$ cat config.mk
export PLATFORM = asap7
export DESIGN_NAME = entrada_coordenadas
export DESIGN_NICKNAME = d
export VERILOG_FILES = /design/src/rtl/entrada_coordenadas_pkg.sv /design/src/rtl/entrada_coordenadas_debounce.sv /design/src/rtl/entrada_coordenadas.sv
export SDC_FILE = /design/constraint.sdc
export NUM_CORES = 1
export LEC_CHECK = 0
export BUFFER_PORTS_ARGS = -buffer_cell BUFx2_ASAP7_75t_R
export CAP_MARGIN = 40
export CORE_UTILIZATION = 54
export CORNER = TC
export CTS_CLUSTER_SIZE = 20
export DETAILED_ROUTE_END_ITERATION = 12
export PLACE_DENSITY = 0.81
export SYNTH_ARGS = -nofsm -noshare
export SYNTH_HDL_FRONTEND = slang
export SYNTH_HIERARCHICAL = 1
export SYNTH_MINIMUM_KEEP_SIZE = 0
export SYNTH_SLANG_ARGS = --single-unit
$ cat constraint.sdc
# times in ps, capacitances in fF
create_clock -name clk -period 270 [get_ports clk]
set_input_delay 27 -clock clk [delete_from_list [all_inputs] [get_ports clk]]
set_output_delay 27 -clock clk [all_outputs]
set_load 5 [all_outputs]
$ cat src/rtl/entrada_coordenadas_pkg.sv
`default_nettype none
// ============================================================================
// Module   : entrada_coordenadas_pkg
// Purpose  : Shared state encoding, one-hot constants and cursor helpers for
//            the coordinate entry controller.
// Revision : 1.0 - initial release
// ============================================================================
package entrada_coordenadas_pkg;

  typedef enum logic [2:0] {
    OFF     = 3'd0,
    MANUAL  = 3'd1,
    SEL_ROW = 3'd2,
    SEL_COL = 3'd3,
    HOLD    = 3'd4
  } state_t;

  localparam logic [2:0] OH_0    = 3'b100;
  localparam logic [2:0] OH_1    = 3'b010;
  localparam logic [2:0] OH_2    = 3'b001;
  localparam logic [2:0] OH_NONE = 3'b000;

  // Cursor index to one-hot line; the unreachable index 3 decodes as 0.
  function automatic logic [2:0] cursor_to_oh(input logic [1:0] cur);
    case (cur)
      2'd1:    cursor_to_oh = OH_1;
      2'd2:    cursor_to_oh = OH_2;
      default: cursor_to_oh = OH_0;
    endcase
  endfunction

  // Rotate 0->1->2->0; an index of 3 is treated as 0 and therefore moves to 1.
  function automatic logic [1:0] cursor_rotate(input logic [1:0] cur);
    case (cur)
      2'd1:    cursor_rotate = 2'd2;
      2'd2:    cursor_rotate = 2'd0;
      default: cursor_rotate = 2'd1;
    endcase
  endfunction

endpackage
`default_nettype wire

$ cat src/rtl/entrada_coordenadas_debounce.sv
`default_nettype none
// ============================================================================
// Module   : botao_debounce
// Purpose  : Two-flop synchronizer, stable-sample debounce counter and
//            one-cycle press pulse on each debounced rising level.
// Revision : 1.0 - initial release
// ============================================================================
module botao_debounce #(
  parameter int DEBOUNCE_CYCLES = 4
) (
  input  logic clk,
  input  logic rst_n,
  input  logic raw,
  output logic pulse
);

  localparam int CW = $clog2(DEBOUNCE_CYCLES + 1);
  localparam logic [CW-1:0] CNT_LAST = CW'(DEBOUNCE_CYCLES - 1);

  logic          sync1;
  logic          sync2;
  logic          level;
  logic [CW-1:0] cnt;

  // Bring the asynchronous button into the clock domain.
  always_ff @(posedge clk or negedge rst_n) begin
    if (!rst_n) begin
      sync1 <= 1'b0;
      sync2 <= 1'b0;
    end else begin
      sync1 <= raw;
      sync2 <= sync1;
    end
  end

  // Accept a level change after enough consecutive differing samples; the
  // pulse fires in the same edge the level goes high, releases stay silent.
  always_ff @(posedge clk or negedge rst_n) begin
    if (!rst_n) begin
      cnt   <= '0;
      level <= 1'b0;
      pulse <= 1'b0;
    end else begin
      pulse <= 1'b0;
      if (sync2 == level) begin
        cnt <= '0;
      end else if (cnt == CNT_LAST) begin
        cnt   <= '0;
        level <= sync2;
        pulse <= sync2;
      end else begin
        cnt <= cnt + CW'(1);
      end
    end
  end

endmodule
`default_nettype wire

$ cat src/rtl/entrada_coordenadas.sv
`default_nettype none
// ============================================================================
// Module   : entrada_coordenadas
// Purpose  : Button-driven mode / row / column entry controller producing
//            registered, always-legal decoder selection lines.
// Revision : 1.0 - initial release
// ============================================================================
module entrada_coordenadas
  import entrada_coordenadas_pkg::*;
#(
  parameter int DEBOUNCE_CYCLES = 4
) (
  input  logic       clk,
  input  logic       rst_n,
  input  logic       btn_mode,
  input  logic       btn_next,
  input  logic       btn_ok,
  input  logic       btn_cancel,
  output logic       mode_a,
  output logic       mode_b,
  output logic [2:0] row_oh,
  output logic [2:0] col_oh,
  output logic       valid,
  output logic       commit
);

  logic p_mode, p_next, p_ok, p_cancel;

  botao_debounce #(.DEBOUNCE_CYCLES(DEBOUNCE_CYCLES)) u_db_mode (
    .clk(clk), .rst_n(rst_n), .raw(btn_mode), .pulse(p_mode));
  botao_debounce #(.DEBOUNCE_CYCLES(DEBOUNCE_CYCLES)) u_db_next (
    .clk(clk), .rst_n(rst_n), .raw(btn_next), .pulse(p_next));
  botao_debounce #(.DEBOUNCE_CYCLES(DEBOUNCE_CYCLES)) u_db_ok (
    .clk(clk), .rst_n(rst_n), .raw(btn_ok), .pulse(p_ok));
  botao_debounce #(.DEBOUNCE_CYCLES(DEBOUNCE_CYCLES)) u_db_cancel (
    .clk(clk), .rst_n(rst_n), .raw(btn_cancel), .pulse(p_cancel));

  state_t     state, state_n;
  logic [1:0] row_cur, row_n;
  logic [1:0] col_cur, col_n;
  logic       mode_a_n, mode_b_n, valid_n, commit_n;
  logic [2:0] row_oh_n, col_oh_n;

  // Next state, cursors and the output values derived from the next state.
  always_comb begin
    state_n = state;
    row_n   = row_cur;
    col_n   = col_cur;

    // Only the highest-priority press acts: mode > cancel > ok > next.
    if (p_mode) begin
      case (state)
        OFF:     state_n = MANUAL;
        MANUAL: begin
          state_n = SEL_ROW;
          row_n   = 2'd0;
        end
        default: begin
          state_n = OFF;
          row_n   = 2'd0;
          col_n   = 2'd0;
        end
      endcase
    end else if (p_cancel) begin
      case (state)
        HOLD:    state_n = SEL_COL;
        SEL_COL: state_n = SEL_ROW;
        SEL_ROW: state_n = MANUAL;
        default: state_n = state;
      endcase
    end else if (p_ok) begin
      case (state)
        SEL_ROW: begin
          state_n = SEL_COL;
          col_n   = 2'd0;
        end
        SEL_COL: state_n = HOLD;
        default: state_n = state;
      endcase
    end else if (p_next) begin
      case (state)
        SEL_ROW: row_n = cursor_rotate(row_cur);
        SEL_COL: col_n = cursor_rotate(col_cur);
        default: ;
      endcase
    end

    mode_a_n = 1'b0;
    mode_b_n = 1'b0;
    row_oh_n = OH_NONE;
    col_oh_n = OH_NONE;
    valid_n  = 1'b0;
    case (state_n)
      MANUAL:  mode_b_n = 1'b1;
      SEL_ROW: begin
        mode_a_n = 1'b1;
        row_oh_n = cursor_to_oh(row_n);
      end
      SEL_COL: begin
        mode_a_n = 1'b1;
        row_oh_n = cursor_to_oh(row_n);
        col_oh_n = cursor_to_oh(col_n);
      end
      HOLD: begin
        mode_a_n = 1'b1;
        row_oh_n = cursor_to_oh(row_n);
        col_oh_n = cursor_to_oh(col_n);
        valid_n  = 1'b1;
      end
      default: ;
    endcase
    commit_n = (state_n == HOLD) && (state != HOLD);
  end

  // State, cursors and every output are registered together.
  always_ff @(posedge clk or negedge rst_n) begin
    if (!rst_n) begin
      state   <= OFF;
      row_cur <= 2'd0;
      col_cur <= 2'd0;
      mode_a  <= 1'b0;
      mode_b  <= 1'b0;
      row_oh  <= OH_NONE;
      col_oh  <= OH_NONE;
      valid   <= 1'b0;
      commit  <= 1'b0;
    end else begin
      state   <= state_n;
      row_cur <= row_n;
      col_cur <= col_n;
      mode_a  <= mode_a_n;
      mode_b  <= mode_b_n;
      row_oh  <= row_oh_n;
      col_oh  <= col_oh_n;
      valid   <= valid_n;
      commit  <= commit_n;
    end
  end

endmodule
`default_nettype wire

# Yosys cells after proc, flatten, opt, wreduce, memory -nomap -nowiden
# Index checks and enable logic that the tools add are counted.
# word_totals
regBits	45
# classes
reduce_logical	9
eq_ne	25
addsub	4
bitwise_logic	4
mux	44
# ops
cell	count
two-way mux 3 bit	13
two-way mux 2 bit	13
equality test 3 x 2 -> 1 bit (second input constant)	8
case mux 3 bit (2 select lines)	3
adder 3 x 1 -> 3 bit (second input constant)	4
case mux 2 bit (2 select lines)	3
two-way mux 1 bit	11
case mux 3 bit (3 select lines)	1
equality test 2 x 1 -> 1 bit (second input constant)	4
equality test 2 bit (second input constant)	4
AND reduction 2 bit	4
equality test 3 x 1 -> 1 bit (second input constant)	2
equality test 3 bit (second input constant)	2
equality test 1 bit	4
inverter 1 bit	4
OR reduction 2 bit	2
zero test 3 bit	1
!= test 3 bit (second input constant)	1
OR reduction 3 bit	1
logical AND 1 bit	1

# Longest topological paths before layout
# Gate-level depths: netlist (run 1).
# depth
ltp_word	10
ltp_mapped	9
ltp_nobuf	8

# Modules after synthesis
# The synthesis (run 1) kept the hierarchy.
# by_module_without_submodules
mod	seq_area_each_um2	area_per_inst_um2	instances	cells_per_inst
botao_debounce	2.654	3.980	4	22
entrada_coordenadas	6.444	15.047	1	117

# Worst setup path after synthesis (run 1)
# OpenSTA, ideal clock, no wires.
# synth_path
path_type	reg2reg
from	reg state[2]
to	reg row_oh[2]
period_less_slack_ps	277.9
arrival_time_ps	258.2
setup_slack_ps	-7.9
path_stages_with_launch	8
path_buffers	1
t_required_ps	250.3
setup_ps	19.7
cell_sequence	DFFASRHQNx1 -> BUFx6f -> INVx5 -> OR3x1 -> OR5x1 -> OA211x2 -> NAND2x2 -> AND3x2
# synth_between
elab_chain_cells	9
elab_cells_between_ends	25
classes_between	eq/ne: 9; mux: 14; reduce/logical: 2
# synth_lines
element	line_no	rtl
from (decl)	entrada_coordenadas.sv:38	state_t state, state_n;
from (signal assigned)	entrada_coordenadas.sv:128	state <= state_n;
equality test 3 x 2 -> 1 bit	entrada_coordenadas.sv:65, entrada_coordenadas.sv:72, entrada_coordenadas.sv:81	
two-way mux 2 bit	entrada_coordenadas.sv:81	case (state)
two-way mux 2 bit	entrada_coordenadas.sv:80	end else if (p_next) begin
two-way mux 2 bit	entrada_coordenadas.sv:71	end else if (p_ok) begin
two-way mux 2 bit	entrada_coordenadas.sv:64	end else if (p_cancel) begin
two-way mux 2 bit	entrada_coordenadas.sv:51	if (p_mode) begin
equality test 2 bit / equality test 2 x 1 -> 1 bit (equally long branches)	entrada_coordenadas_pkg.sv:25	case (cur)
case mux 3 bit (2 select lines)	entrada_coordenadas_pkg.sv:25	
two-way mux 3 bit *	--	
net row_oh_n[2]	entrada_coordenadas.sv:42	logic [2:0] row_oh_n, col_oh_n;
to (signal assigned)	entrada_coordenadas.sv:133	row_oh <= row_oh_n;
to (decl)	entrada_coordenadas.sv:21	output logic [2:0] row_oh,
# Mark *: on every way through the listed nets, which the timed path passes. The rest lies on a longest branch.
# A chain may end at the register's enable or synchronous reset.

# Worst setup path after layout (run 1)
# layout_path
from	reg state[1]
to	reg row_oh[2]
# The elaborated chain is that of the path after synthesis.

==> reports/summary.md, run 1 <==
For this run the aggregate overflow at the end of global routing stands at 0. The die is 9.572 um tall. The pre-antenna-repair detailed-routing pass consisted of 3 iterations. The share of cells above drive strength 1 works out to 0.3535. The mean instance size in the synthesized netlist was 0.1511 um^2. After synthesis, the netlist uses 31 different library cells.

The H-tree generated during clock tree synthesis spans 2 levels. The area share of xor/xnor cells in the synthesized design came out at 0.04143. The flow ran to the end, but the final reports show violations. The run gives 0.5659 as the initial core utilization. Once detail routing completed, the nets flagged for antenna violations numbered 0.

The first global-routing pass estimated 792 um of wire. Relative to the synthesized area, the layout overhead comes to 25.00%. By count the netlist is led by DFFASRHQNx1 (45), INVx1 (41), NOR2x1 (15). The buffer type at the clock tree root is BUFx2. The count of endpoints failing hold in the final timing report is 0. The smallest setup slack after layout is -12.68 ps. The filler cells instantiated in the layout total 291.

The arithmetic-cell share of the synthesized area counting full adders, half adders and majority gates was 0. For the remaining max-slew budget at the tightest pin, the log shows 0.4112. The finished layout holds 351 standard cells, fillers aside. The cell area that synthesis handed to floorplanning was 30.97 um^2. Launching element type of the critical path: a register. Overall power consumption after layout is estimated at 725.7 uW. The fraction of M4 tracks used by global routing was 0.02297. The worst setup path is captured at a register. The count of final setup violators came out at 5.

Global-route M2 utilization: 0.1372. After the last flow step, the layout net total stands at 302. The internal power is 455.9 uW. At the pin with the least slew margin, the transition time is 188.4 ps. For this design the total switching power over the nets is 269.9 uW. The number of global-route vias before repair was 1885. TritonCTS built the clock tree.

At the worst endpoint, the required time is 310 ps. The tools report the share of total power in sequential cells as 0.370. The later pin in the worst-skew pair is clocked with a latency of 55 ps.

Static timing analysis puts the maximum clock frequency at 3538 MHz. Clock-pin slew was measured on the worst setup and hold paths at 41 ps. Buffers placed on the I/O ports in this run total 15.

The final number of max-transition violations was 0. The leakage power figure came out at 0.02707 uW. Setup repair after global routing could not meet its margin everywhere. The dominant combinational cell family by area after synthesis is simple AND/OR/NAND/NOR gates. The clock passes through at most 2 buffers. The run gives 0.1488 as the M3 usage in global routing.

The power share of the clock group was 0.159. The synthesized design contains 45 register bits. The clock drives 45 sinks. The die width works out to 9.572 um.

In the synthesized netlist the dominant register cell turns out to be DFFASRHQNx1. Synthesis produced 205 cells. Summing over every cut layer, the via total after detailed routing is 2001. The switching share of total power was 0.3719.

The layer flagged by global routing as most heavily used is M3. Library cell occupying the most area in the post-synthesis netlist: DFFASRHQNx1. The final reports fail on setup timing. The cell count after placement was 324.

The end-of-flow core utilization is 0.7074. Kind of path behind the tightest hold check: input pin to asynchronous set/reset pin. Max-cap violations in this run came to 0.

The smallest clock period supported by the final layout is computed as 282.7 ps. Hold is met by 4.350 ps. The clock arrives with 4.715 ps of skew.

Number of antenna repair diodes: 0. The logs give 16 for the number of placed I/O pins and 5 for the total clock buffers created by CTS. By area the synthesized netlist is led by DFFASRHQNx1 (55%), INVx1 (5.8%), NOR2x1 (4.2%). The overall routing resource usage was 0.06787; the maximum number of pins on one net before global-route repair was 46. The fraction of the mapped netlist area in compound gates was 0.1083; the total DRC errors in the routed layout was 0.

In this run the worst path has a maximum fanout of 8. The share of the cycle needed by the critical path after routing came out at 1.047. Among all cell types in the netlist, the one instantiated most often is DFFASRHQNx1. The core outline area is 54.72 um^2, and the ratio of total power to cell area is 18750 nW/um^2. The peak ir drop on the vdd network was 4.154 mV. The first routing iteration left 32 violations. The floorplan has 27 rows.

The run gives 0.5321 as the routability-driven placement congestion ratio. The critical path in this run is classified as register to register. Dividing the detail-routed wire length by the instance count gives 1.313 um. For this block, the routed nets add up to 461 um of wire. The portion of the post-synthesis area used by sequential elements was 0.5508; the data arrival time of the critical path was 323 ps. The share of the synthesized area in the top cell type is 0.5508, and the power share of the combinational group is 0.471. The fraction of registers with async set or reset after synthesis was 1.000; the overall die area was 91.62 um^2. The number of synthesis warnings came out at 36. Worst reg2reg path depth: 6. In the routed layout, each cell is associated on average with a via count of 5.701. The area share of and/or/nand/nor cells after synthesis was 0.2072; the sum of net half-perimeters after detailed placement was 325.8 um.
-- area by class of cell --
| type | instances | area [um^2] | share of cell area |
|---|---|---|---|
| clock buffer | 7 | 0.7727 | 0.01996 |
| clock inverter | 1 | 0.08748 | 0.002260 |
| inverter | 44 | 2.041 | 0.05273 |
| multi-input combinational | 105 | 11.17 | 0.2885 |
| sequential | 45 | 17.06 | 0.4407 |
| tap | 54 | 1.575 | 0.04068 |
| tie | 45 | 1.968 | 0.05085 |
| timing repair buffer | 50 | 4.039 | 0.1043 |
-- layout by cell type (no fill, tap or decap) --
cell type	Yosys	routed
OA211x2	5	5
OR4x1	3	3
AOI21x1	5	5
AOI211x1	1	1
NAND3x1	1	1
AND3x2	1	1
AND2x4	0	1
AND4x1	3	3
AND4x2	7	7
AND3x1	12	12
INVx5	1	1
AO32x1	3	3
AO31x2	1	1
XOR2x2	8	8
INVx4	0	1
DFFASRHQNx1	45	45
BUFx6f	2	1
NAND2x2	1	2
INVx1	41	39
BUFx10	0	2
AND2x2	11	10
OR5x1	1	1
OAI21x1	3	3
OA21x2	4	4
OR2x2	3	3
BUFx3	3	22
AO21x1	6	6
TIEHIx1	5	45
INVx2	2	4
NOR2x1	15	15
NAND2x1	8	7
AO221x1	1	1
OR3x1	2	2
BUFx2	1	32
-- routing by layer --
metal  wire length [um]  vias to the layer above
M1                    -                      785
M2                  157                     1098
M3                  251                      108
M4                   40                       10
M5                   11                        0
M6                    0                        0
M7                    0                        -
-- worst max-delay path, stage by stage (launching register included) --
cell and delay, ps:
DFFASRHQNx1 89, INVx2 31, AND3x1 32, AO21x1 19, AO32x1 37, OR2x2 29
AND3x2 28
-- state kept, by name, indices dropped and copies added (netlist names), 2 cells and up --
signal,count
col_cur,2
u_db_next/cnt,3
u_db_cancel/cnt,3
row_cur,2
u_db_mode/cnt,3
u_db_ok/cnt,3
col_oh,3
row_oh,3
state,3
-- path summary, 6_finish.rpt --
path | start | to | slack, ps
hold / removal | rst_n | u_db_cancel/sync1$_DFF_PN0_ | 4
setup / recovery | state[1]$_DFF_PN0_ | row_oh[2]$_DFF_PN0_ | -13
hold reg to reg | u_db_next/sync1$_DFF_PN0_ | u_db_next/sync2$_DFF_PN0_ | 41
max in group asynchronous | rst_n | mode_b$_DFF_PN0_ | 230
min in group clk | btn_ok | u_db_ok/sync1$_DFF_PN0_ | 16
setup reg to reg | state[1]$_DFF_PN0_ | row_oh[2]$_DFF_PN0_ | -13
-- repair_timing --
| item | 4_1_cts | 5_1_grt |
|---|---|---|
| setup buffers | 7 | 0 |
| hold endpoints to repair | 4 | 0 |
| gates resized for setup | 4 | 0 |
| pin swaps | 7 | 1 |
| endpoints found under the setup margin | 5 | 5 |
| hold buffers | 12 | 0 |
-- metrics by stage --
stage / setup slack [ps] / setup TNS (ps) / instance area [um^2]
4_1_cts: -11.96 / -26.20 / 38.71
2_1_floorplan: 0.1280 / 0 / 32.72
5_1_grt: -20.50 / -62.28 / 38.71
6_report: -12.68 / -32.51 / 38.71
3_3_place_gp: -3.824 / -6.405 / 36.22
3_5_place_dp: -6.941 / -14.00 / 36.22
-- power groups by stage --
stage | clock [uW] | sequential (uW) | combinational, uW
final | 115 | 269 | 342
after global routing | 121 | 273 | 355
after CTS | 116 | 269 | 340
after detailed placement | 0 | 275 | 317
after global placement | 0 | 274 | 315
after floorplan | 0 | 270 | 253
-- cells by family after synthesis --
logic type	Yosys count
compound gates	29
other cells	5
simple gates	68
flops	45
xor+xnor	8
buf+inv	50
Power figures use the tool's default switching activity.
==> run 2: changes to the inputs <==
==> constraint.sdc (replaced) <==
# times in ps, capacitances in fF
create_clock -name clk -period 270 [get_ports clk]
set_input_delay 40.5 -clock clk [delete_from_list [all_inputs] [get_ports clk]]
set_output_delay 40.5 -clock clk [all_outputs]
set_load 5 [all_outputs]
==> reports/summary.md, run 2 (synthesis gave the netlist of run 1 again) <==
The final number of max-transition violations was 0 (unchanged). In the layout the commonest cells are DFFASRHQNx1 (45), TIEHIx1 (45), INVx1 (39). The placement-stage cell area is 36.22 um^2 (unchanged), and the via count normalized by instance count is 5.671 (-0.52%). TritonCTS built the clock tree. The final reports fail on setup timing. The switching share of total power was 0.3721 (about the same). The final layout net count was 298 (-1.3%). The logs give 450 um (-2.4%) for the total routed wirelength and 0.5659 (unchanged) for the initial core utilization. The ratio of total power to cell area was 18870 nW/um^2 (+0.63%). The clock period minus final worst setup slack came out at 282.3 ps (-0.4044 ps). Launching element type of the critical path: a register. Setup repair after global routing could not meet its margin everywhere. The M3 wire length came out at 244 um (-2.8%). The number of I/O port buffers was 15 (unchanged); the number of H-tree levels was 2 (unchanged).

The M2 routed wirelength after detailed routing is 159 um (+1.3%), and the number of buffers on the longest clock path is 2 (unchanged). For the violation count after the first detailed-routing iteration, the log shows 26 (-19%). The number of placed I/O pins was 16 (unchanged); the cell count after placement was 324 (unchanged). The leakage power figure is 0.02680 uW (-1.0%), and the post-route standard cell area excluding fillers is 38.42 um^2 (-0.75%). Mean routed wirelength per cell: 1.297 um (-1.3%).

The run gives -12.27 ps (+0.4044 ps) as the smallest setup slack after layout. The tools report the endpoint type of the worst setup path as a register. The tools report the M4 wire length as 36 um (-10%).

The logs give 4.953 ps (+0.2384 ps) for the post-route clock skew and 3 (unchanged) for the number of iterations in the first detailed-routing pass. For the count of final setup violators, the log shows 5 (unchanged). The power share of the combinational group is 0.470 (about the same). For the filler cell count, the log shows 291 (unchanged).

The flow ran to the end, but the final reports show violations. The register clock-pin slew on the reported worst setup and hold paths is 41 ps (about the same). On the critical path, the stage with the largest delay is an instance of DFFASRHQNx1. The number of max-cap violations was 0 (unchanged).

The share of total power in sequential cells is 0.371 (about the same), and the latest clock arrival within the worst-skew pair is 55 ps (about the same). The logs give 4.164 mV (+0.25%) for the peak ir drop on the vdd network and 0.06642 (-0.001456) for the overall routing resource usage. The total net switching power came out at 269.7 uW (about the same). For the end-of-flow core utilization, the log shows 0.7021 (-0.005329).

The setup TNS after final layout is -31.84 ps (+0.6665 ps). The worst hold path belongs to the class input pin to register. The share of the cycle needed by the critical path after routing works out to 1.045 (-0.001498).

The classification of the worst setup path was register to register. Count of endpoints failing hold in the final timing report: 0 (unchanged). The share of cells above drive strength 1 works out to 0.3447 (-0.008825).

The tools report the number of global-route vias before repair as 1862 (-1.2%). The run gives 0.159 (about the same) as the power share of the clock group. The total DRC errors in the routed layout is 0 (unchanged).

The number of antenna repair diodes is 0 (unchanged), and the die span in y is 9.572 um (unchanged). The required time of the critical path was 310 ps (about the same). The worst stage delay on the critical path was 89 ps (about the same); the sum of overflow across all layers after global routing was 0 (unchanged). The signal on the critical path passes through INVx2, AND3x1, AO21x1, AO32x1, OR2x2, AND3x2.

The number of sinks handled by clock tree synthesis came out at 45 (unchanged). The tools report the wire length of the first global-routing pass as 778 um (-1.8%). The core outline area came out at 54.72 um^2 (unchanged). Total clock buffers created by CTS: 5 (unchanged).

The internal power was 455.1 uW (-0.16%); the maximum fanout encountered on the critical timing path was 8 (unchanged). The antenna violation net count after detailed routing was 0 (unchanged); the die width was 9.572 um (unchanged). The remaining max-slew budget at the tightest pin was 0.4112 (about the same). The tools report the top achievable clock speed as 3543 MHz (+0.14%). Total number of vias: 1968 (-1.6%).

Buffer type at the clock tree root: BUFx2. The logs give 325.8 um (unchanged) for the sum of net half-perimeters after detailed placement and 11.67 ps (+7.318 ps) for the final worst hold slack. The number of standard cells in the final layout excluding fillers is 347 (-1.1%), and the slew at the pin closest to its max-slew limit is 188.4 ps (+0.03018 ps).

The cell row count came out at 27 (unchanged). The tools report the maximum number of pins on one net before global-route repair as 46 (unchanged). The overall die area is 91.62 um^2 (unchanged), and the routability-driven placement congestion ratio is 0.5321 (unchanged). The layout-stage area growth over the synthesis result works out to 24.06%. For the data arrival time of the critical path, the log shows 323 ps (about the same).
==> run 2: power groups by stage <==
stage               sequential (uW)  combinational, uW  clock, uW
global route                    273                354        121
detailed placement              275                317          0
global placement                274                315          0
floorplan                       270                253          0
CTS                             269                339        116
finish                          269                341        115
==> run 2: final timing paths <==
check	slack, ps	startpoint	endpoint	depth (start not counted)
max	-12	state[1]$_DFF_PN0_	row_oh[2]$_DFF_PN0_	6
min in group asynchronous	18	rst_n	u_db_cancel/sync1$_DFF_PN0_	1
min	12	btn_mode	u_db_mode/sync1$_DFF_PN0_	3
min reg2reg	41	u_db_ok/sync1$_DFF_PN0_	u_db_ok/sync2$_DFF_PN0_	1
max reg2reg	-12	state[1]$_DFF_PN0_	row_oh[2]$_DFF_PN0_	6
max in group asynchronous	216	rst_n	mode_b$_DFF_PN0_	1
==> run 2: final cells by class <==
class,instances,area [um^2],area share
flip-flops and latches,45,17.06,0.4440
multi-input cells,105,11.17,0.2907
repair buffers,46,3.747,0.09753
inverters,44,2.041,0.05313
tie cells,45,1.968,0.05123
well taps,54,1.575,0.04099
clock buffers,7,0.7727,0.02011
clock inverters,1,0.08748,0.002277
==> run 2: repair_timing <==
action                                  in CTS  in global routing
resized for setup                            4                  0
setup buffers                                7                  0
endpoints found under the hold margin        4                  0
pin swaps                                    7                  1
hold buffers                                 8                  0
endpoints found under the setup margin       5                  5
==> run 2: worst max-delay path: cells and delay by family (launching register included) <==
kind / cells / cell delay [ps]
buf+inv: 1 / 31
simple gates: 3 / 89
compound gates: 2 / 56
flops: 1 / 89
==> run 2: layer usage <==
| metal | share of wire | global-route usage | vias up |
|---|---|---|---|
| M1 | - | - | 777 |
| M2 | 0.35 | 0.1359 | 1086 |
| M3 | 0.54 | 0.1446 | 95 |
| M4 | 0.080 | 0.02251 | 10 |
| M5 | 0.020 | 0.01967 | 0 |
| M6 | 0 | 0 | 0 |
| M7 | 0 | 0 | - |
==> run 2: metrics by stage <==
step	worst slack [ps]	total power [uW]
2_1_floorplan	0.1280	523.8
3_3_place_gp	-3.824	589.2
3_5_place_dp	-6.941	592.7
4_1_cts	-11.96	724.7
5_1_grt	-20.50	747.4
6_report	-12.27	724.8
